`config.mk`:
```
export PLATFORM = asap7
export DESIGN_NAME = uart_rx
export DESIGN_NICKNAME = d
export VERILOG_FILES = /design/src/rtl/uart_rx.sv
export SDC_FILE = /design/constraint.sdc
export NUM_CORES = 1
export LEC_CHECK = 0
export BUFFER_PORTS_ARGS = -buffer_cell BUFx2_ASAP7_75t_R
export CAP_MARGIN = 10
export CORE_MARGIN = 2
export CORE_UTILIZATION = 62
export CORNER = BC
export CTS_BUF_LIST = BUFx4_ASAP7_75t_R
export DETAILED_ROUTE_END_ITERATION = 10
export HOLD_SLACK_MARGIN = 3.0
export PLACE_DENSITY = 0.82
export SLEW_MARGIN = 0
export SYNTH_ARGS = -nofsm -noshare
export SYNTH_HDL_FRONTEND = slang
export SYNTH_SLANG_ARGS = --single-unit
```
`constraint.sdc`:
```
# times in ps, capacitances in fF
create_clock -name clk -period 280 [get_ports clk]
set_input_delay 42 -clock clk [delete_from_list [all_inputs] [get_ports clk]]
set_output_delay 42 -clock clk [all_outputs]
set_load 1 [all_outputs]
```
`src/rtl/uart_rx.sv`:
```
// uart_rx: 8N1 serial receiver with a one-entry holding register.
// The line is double-flopped, a start bit is confirmed half a bit after
// the falling edge, then each data bit and the stop bit are sampled one
// full bit period apart (mid-bit). Good bytes go to a valid/ack holding
// register; bad stop bits and full-register drops produce 1-cycle pulses.
module uart_rx #(
    parameter int CLKS_PER_BIT = 2605
) (
    input  logic       clk,
    input  logic       reset,
    input  logic       rxd,
    input  logic       rx_ack,
    output logic [7:0] data_out,
    output logic       rx_valid,
    output logic       frame_err,
    output logic       overrun
);

    localparam int HALF = CLKS_PER_BIT / 2;
    localparam int CW   = $clog2(CLKS_PER_BIT);

    // Counter terminal values: start re-check and full-bit sample points.
    localparam logic [CW-1:0] HALF_END = CW'(HALF - 1);
    localparam logic [CW-1:0] BIT_END  = CW'(CLKS_PER_BIT - 1);

    typedef enum logic [2:0] {
        IDLE      = 3'd0,
        START     = 3'd1,
        DATA      = 3'd2,
        STOP      = 3'd3,
        WAIT_HIGH = 3'd4
    } state_t;

    logic [1:0]    sync_q;
    logic          rxs;

    state_t        state_q;
    logic [CW-1:0] cnt_q;
    logic [2:0]    idx_q;
    logic [7:0]    sh_q;
    logic [7:0]    data_q;
    logic          valid_q;
    logic          ferr_q;
    logic          ovr_q;

    logic          half_hit;
    logic          bit_hit;
    logic          load_ok;
    logic [CW-1:0] cnt_d;
    logic [2:0]    idx_d;
    logic [7:0]    sh_d;

    // Two-flop synchronizer; resets to the idle (high) line level.
    always_ff @(posedge clk) begin
        if (!reset) begin
            sync_q <= 2'b11;
        end else begin
            sync_q <= {sync_q[0], rxd};
        end
    end

    assign rxs = sync_q[1];

    // Sample-point decode and next values for counter, index and shifter.
    always_comb begin
        half_hit = (cnt_q == HALF_END);
        bit_hit  = (cnt_q == BIT_END);
        cnt_d    = cnt_q + CW'(1);
        idx_d    = idx_q + 3'd1;
        sh_d     = {rxs, sh_q[7:1]};
        // A full register can still take a byte if it is being acked now.
        load_ok  = !valid_q || rx_ack;
    end

    // Receive FSM plus holding register and error pulses.
    always_ff @(posedge clk) begin
        if (!reset) begin
            state_q <= IDLE;
            cnt_q   <= '0;
            idx_q   <= '0;
            sh_q    <= '0;
            data_q  <= '0;
            valid_q <= 1'b0;
            ferr_q  <= 1'b0;
            ovr_q   <= 1'b0;
        end else begin
            ferr_q <= 1'b0;
            ovr_q  <= 1'b0;

            // Plain ack; a good frame completing this cycle overrides it.
            if (valid_q && rx_ack) begin
                valid_q <= 1'b0;
            end

            case (state_q)
                IDLE: begin
                    cnt_q <= '0;
                    if (!rxs) begin
                        state_q <= START;
                    end
                end

                START: begin
                    if (half_hit) begin
                        cnt_q <= '0;
                        if (!rxs) begin
                            state_q <= DATA;
                            idx_q   <= '0;
                        end else begin
                            // Line went back high: treat as a glitch.
                            state_q <= IDLE;
                        end
                    end else begin
                        cnt_q <= cnt_d;
                    end
                end

                DATA: begin
                    if (bit_hit) begin
                        cnt_q <= '0;
                        sh_q  <= sh_d;
                        if (idx_q == 3'd7) begin
                            state_q <= STOP;
                        end else begin
                            idx_q <= idx_d;
                        end
                    end else begin
                        cnt_q <= cnt_d;
                    end
                end

                STOP: begin
                    if (bit_hit) begin
                        cnt_q <= '0;
                        if (rxs) begin
                            // Back to IDLE mid stop bit so a fast sender's
                            // next start edge is not missed.
                            state_q <= IDLE;
                            if (load_ok) begin
                                data_q  <= sh_q;
                                valid_q <= 1'b1;
                            end else begin
                                ovr_q <= 1'b1;
                            end
                        end else begin
                            ferr_q  <= 1'b1;
                            state_q <= WAIT_HIGH;
                        end
                    end else begin
                        cnt_q <= cnt_d;
                    end
                end

                WAIT_HIGH: begin
                    // A held-low line or break must not spawn new frames.
                    cnt_q <= '0;
                    if (rxs) begin
                        state_q <= IDLE;
                    end
                end

                default: begin
                    state_q <= IDLE;
                    cnt_q   <= '0;
                end
            endcase
        end
    end

    assign data_out  = data_q;
    assign rx_valid  = valid_q;
    assign frame_err = ferr_q;
    assign overrun   = ovr_q;

endmodule

```
==> impl_metrics.tcl, run 1 <==
set metrics [dict create \
    final-setup-viol-count 0 \
    worstRegToRegCells 5 \
    netlist_area_um2 28.33 \
    fin_area_um2 30.05 \
    hold_class "primary input to flop" \
    drc_errors 0 \
    grt_pass1_wl_um 698 \
    numPlacedInstances 267 \
    start_util_pct 65.29 \
    cts_resized 0 \
    post_dp_cell_area_um2 29.35 \
    worst_slew_pin_slew_ps 96.83 \
    cellLeakagePower_nw 19.06 \
    setup_tns_ps 0 \
    holdCritStartpoint "rxd" \
    vias 1781 \
    yosys-top-cells-count "DFFHQNx1, INVx1, NAND2x1, OA211x2, AND3x1" \
    drt_iter0_drc 59 \
    required_ps 315 \
    drt-total-wl_um 412 \
    clock_tree.buffer_depth 2 \
    wl_per_cell_um 1.498 \
    final_nets 230 \
    cts_tree "done" \
    status "finished clean" \
    pin_count 15 \
    vdd_drop_max_mv 3.067 \
    synthArstFlopShare_pct 0 \
    gp_congestion 0.5149 \
    fill_cells 224 \
    yosysTopAreaCell "DFFHQNx1" \
    yosysSeqAreaShare_pct 40.14 \
    crit_type "flop to flop" \
    overflow 0 \
    min_path_cells 2 \
    power_density_mw_per_mm2 12140 \
    dr_wl_m4_um 29 \
    cts_buffers 5 \
    drive_above_1_share_pct 30.84 \
    synth.top_cell.area_share_pct 40.14 \
    rsz0062_at_grt "no" \
    end_kind "flop" \
    die_h_um 10.76 \
    ant_nets 0 \
    reg2reg_from "cnt_q[0]" \
    diodes 0 \
    design.core.area_um2 43.39 \
    hold_buffers 0 \
    grt_usage_pct 4.614 \
    finalHoldViolations 0 \
    synth_most_common_cell "DFFHQNx1" \
    worst-path-max-fanout 7 \
    cp-start-kind "flop" \
    grt_max_degree 32 \
    viasPerCell 6.476 \
    syn_inst 217 \
    dr_wl_m3_um 204 \
    max-cap-violations 0 \
    clock_skew_ps 3.109 \
    synth_area_leaders "DFFHQNx1, NAND2x1, OA211x2, INVx1, AND3x1" \
    clkSlewWorstSetupHoldPaths_ps 17 \
    dr.pass1.iters 2 \
    cts.htree.levels 2 \
    synth_area_per_cell_um2 0.1305 \
    fp.dieW_um 10.76 \
    wirelength_m2_um 165 \
    cts_setup_buffers 0 \
    yosys_register_bits 39 \
    instances_no_fill 275 \
    holdPathEnd "sync_q[0]" \
    root_buffer "BUFx4" \
    slew_headroom_pct 69.74 \
    r2r_setup_slack_ps 56 \
    ys.warnings.count 1 \
    layout_setup_ws_ps 56.16 \
    arrival_ps 259 \
    period_needed_ps 223.8 \
    num_rows 24 \
    post-route-period-util_pct 79.94 \
    hpwlAfterDp_um 311.7 \
    grt_pass1_vias 1676 \
    synth_cell_types 33 \
    finalMaxSlewViolations 0 \
    clkLatencyLatePin_ps 42 \
    clock-sinks 39 \
    hold_slack_ps 12.65 \
    synth_flop_cell "DFFHQNx1" \
    dp_slack_ps 52.03 \
    fmax_mhz 4468 \
    dieArea_um2 115.8 \
    r2r_end "cnt_q[11]" \
    syn-num-nets 221 \
    io_buffers 14 \
    synthToLayoutAreaGrowth_pct 6.073 \
]
how the worst max path moves through the flow:
stage,startpoint,to,slack (ps),cells after the start
5_1_grt,state_q[2],data_out[6],51,5
6_report,cnt_q[0],cnt_q[11],56,5
3_5_place_dp,cnt_q[0],cnt_q[11],52,5
2_1_floorplan,cnt_q[1],cnt_q[11],63,6
4_1_cts,cnt_q[0],cnt_q[11],56,5
3_3_place_gp,cnt_q[0],cnt_q[11],57,5
layout by cell type (no fill, tap or decap):
cell / count
AO21x1: 2
AO31x2: 1
INVx3: 1
OR4x1: 7
NOR3x2: 1
OA31x2: 2
AO32x1: 1
NAND3x1: 1
XOR2x2: 3
AND4x1: 4
OA21x2: 4
OR2x2: 3
INVx1: 34
XNOR2x2: 1
DFFHQNx1: 39
OR5x1: 4
NOR2x1: 7
AND2x2: 10
AND5x1: 3
OA211x2: 18
XNOR2x1: 1
OR3x1: 4
OR4x2: 1
AND3x1: 15
AOI211x1: 2
BUFx3: 2
BUFx2: 14
INVx2: 2
OAI21x1: 6
NAND2x1: 27
AND2x4: 1
OR3x4: 1
BUFx4: 5
cell type report:
class / instances / area (µm²) / share of cell area, %
Clock buffer: 5 / 0.5103 / 1.698
Clock inverter: 3 / 0.1895 / 0.6308
Inverter: 34 / 1.487 / 4.949
Multi-Input combinational cell: 130 / 13.89 / 46.24
Sequential cell: 39 / 11.37 / 37.85
Tap cell: 48 / 1.400 / 4.658
Timing Repair Buffer: 16 / 1.196 / 3.979
cell families after synthesis:
group / after synthesis / share of synthesized area, %
xor+xnor: 5 / 2.882
simple gates: 89 / 30.21
compound gates: 36 / 15.95
buf+inv: 48 / 10.81
flops: 39 / 40.14
worst max-delay path: stages, from the launching register on:
cell and delay (ps):
DFFHQNx1 55, OR4x2 43, OR4x1 39, OR5x1 40
XOR2x2 27, AND2x4 13
power by group:
| part | internal, mW | switching (mW) | leakage, nW |
|---|---|---|---|
| sequential | 0.212 | 0.00416 | 6.37 |
| combinational | 0.0132 | 0.0166 | 12.2 |
| clock | 0.0471 | 0.0717 | 0.495 |
| total | 0.272 | 0.0925 | 19.1 |
state kept, by name, summed over array words and instances, names as in the netlist:
register   flops
rx_valid       1
state_q        3
cnt_q         12
frame_err      1
data_out       8
sync_q         2
overrun        1
sh_q           8
idx_q          3
metal layers:
layer  share of wire (%)  GRT usage, %  vias up
M4                   7.0         1.602       13
M7                     0             0        -
M6                     0             0        0
M3                    50         9.641       84
M2                    40         9.557      939
M5                   2.9         1.502        0
M1                     -             -      745
metrics by stage:
step / util, % / total power [mW]
after floorplan: - / 0.2523
after global placement: 67.64 / 0.2532
after detailed placement: 67.64 / 0.2537
after CTS: 69.25 / 0.3661
after global routing: 69.25 / 0.3727
final: 69.25 / 0.3648
Power figures use the tool's default switching activity.
==> run 2: changes to the inputs <==
clock period = 217 ps   (was 280 ps; I/O delays follow)
==> run 2 against run 1 <==
  * Worst hold slack worse by 7.6 ps
  * Die area unchanged
  * Non-clock buffer count rose by 14
  * Register-to-register slack worse by 51 ps
  * Critical path depth rose by 1
  * Final cell count is 5.1% higher
  * First-iteration DRC count down 1.7%
  * Wire length increased by 11%
  * Largest power group unchanged
  * Largest cell class unchanged
  * Sequential cell count unchanged
==> impl_metrics.tcl, run 2 (synthesized netlist as in run 1, its figures left out) <==
set metrics [dict create \
    fin_area_um2 31.30 \
    wl_per_cell_um 1.581 \
    layout_setup_ws_ps 5.085 \
    grt_usage_pct 5.059 \
    synthToLayoutAreaGrowth_pct 10.50 \
    power_density_mw_per_mm2 15300 \
    rsz0062_at_grt "no" \
    drt-total-wl_um 457 \
    dr_wl_m3_um 243 \
    fp.dieW_um 10.76 \
    start_util_pct 65.29 \
    drc_errors 0 \
    clock_tree.buffer_depth 2 \
    period_needed_ps 211.9 \
    largest_reg_flops 12 \
    worst_slew_pin_slew_ps 55.21 \
    num_rows 24 \
    cp-start-kind "flop" \
    cts.htree.levels 2 \
    grt_pass1_wl_um 772 \
    dr_wl_m4_um 34 \
    grt_pass1_vias 1809 \
    root_buffer "BUFx4" \
    grt_max_degree 22 \
    max-cap-violations 0 \
    finalHoldViolations 0 \
    clock_skew_ps 2.285 \
    dr.pass1.iters 4 \
    hpwlAfterDp_um 349.7 \
    clkSlewWorstSetupHoldPaths_ps 18 \
    final_util_pct 72.14 \
    diodes 0 \
    arrival_ps 243 \
    setup_tns_ps 0 \
    ant_nets 0 \
    die_h_um 10.76 \
    r2r_setup_slack_ps 5 \
    viasPerCell 6.550 \
    top_register "cnt_q" \
    design.core.area_um2 43.39 \
    final_nets 244 \
    dp_slack_ps 5.967 \
    clock-sinks 39 \
    vias 1893 \
    pin_count 15 \
    cts_buffers 5 \
    cts_tree "done" \
    vdd_drop_max_mv 3.084 \
    slew_headroom_pct 82.75 \
    clkLatencyLatePin_ps 42 \
    fmax_mhz 4719 \
    io_buffers 14 \
    end_kind "flop" \
    dieArea_um2 115.8 \
    post_dp_cell_area_um2 30.49 \
    cts_resized 0 \
    gp_congestion 0.5313 \
    worst-path-max-fanout 6 \
    crit_type "flop to flop" \
    total_power_mw 0.4789 \
    layout_common_cells "DFFHQNx1, INVx1, NAND2x1" \
    cellLeakagePower_nw 21.10 \
    final_common_cell "DFFHQNx1" \
    drt_iter0_drc 58 \
    final-setup-viol-count 0 \
    overflow 0 \
    post-route-period-util_pct 97.66 \
    wirelength_m2_um 170 \
    required_ps 248 \
    drive_above_1_share_pct 34.85 \
    finalMaxSlewViolations 0 \
    status "finished clean" \
    hold_class "primary input to flop" \
]
run 2: cell count changes in the layout (fill, tap and decap cells not counted), sizes merged:
cell,previous run,this run
BUF,21,35
run 2: per-stage QoR:
stage | instances | hold slack (ps)
after global placement | 280 | 30.88
after global routing | 289 | 3.143
after floorplan | 217 | 30.38
after CTS | 289 | 4.350
final | 289 | 5.050
after detailed placement | 280 | 31.52
run 2: worst max-delay path: stages (launching register included):
cell and delay, ps:
DFFHQNx1 48, OR2x2 22, OR5x1 35, BUFx3 22
OA21x2 23, OR5x1 37, AOI211x1 12
run 2: repair_timing:
item                      4_1_cts  5_1_grt
hold endpoints to repair        1        0
setup buffers                   0        0
hold buffers                    1        0
run 2: final cells by class:
| cell class | instances | area (µm²) |
|---|---|---|
| inverter | 34 | 1.487 |
| multi-input combinational | 130 | 13.89 |
| sequential | 39 | 11.37 |
| clock inverter | 3 | 0.2333 |
| fill | 225 | 12.09 |
| tap | 48 | 1.400 |
| timing repair buffer | 30 | 2.406 |
| clock buffer | 5 | 0.5103 |
run 2: where the power goes:
part	switching, mW	total (mW)	internal, mW
clock	0.0966	0.159	0.0626
sequential	0.00459	0.278	0.273
combinational	0.0233	0.0417	0.0183
total	0.125	0.479	0.354
run 2: final timing paths:
check | startpoint | to | cells past startpoint
setup reg to reg | cnt_q[3] | state_q[0] | 6
setup / recovery | cnt_q[3] | state_q[0] | 6
hold / removal | reset | sync_q[1] | 2
hold reg to reg | sync_q[0] | sync_q[1] | 1
run 2: layer usage:
metal | GRT usage (%) | vias to the layer above | share of wire, %
M7 | 0 | - | 0
M6 | 0 | 0 | 0
M5 | 1.172 | 0 | 1.8
M4 | 1.780 | 15 | 7.4
M3 | 11.11 | 93 | 53
M2 | 10.23 | 1010 | 37
M1 | - | 775 | -
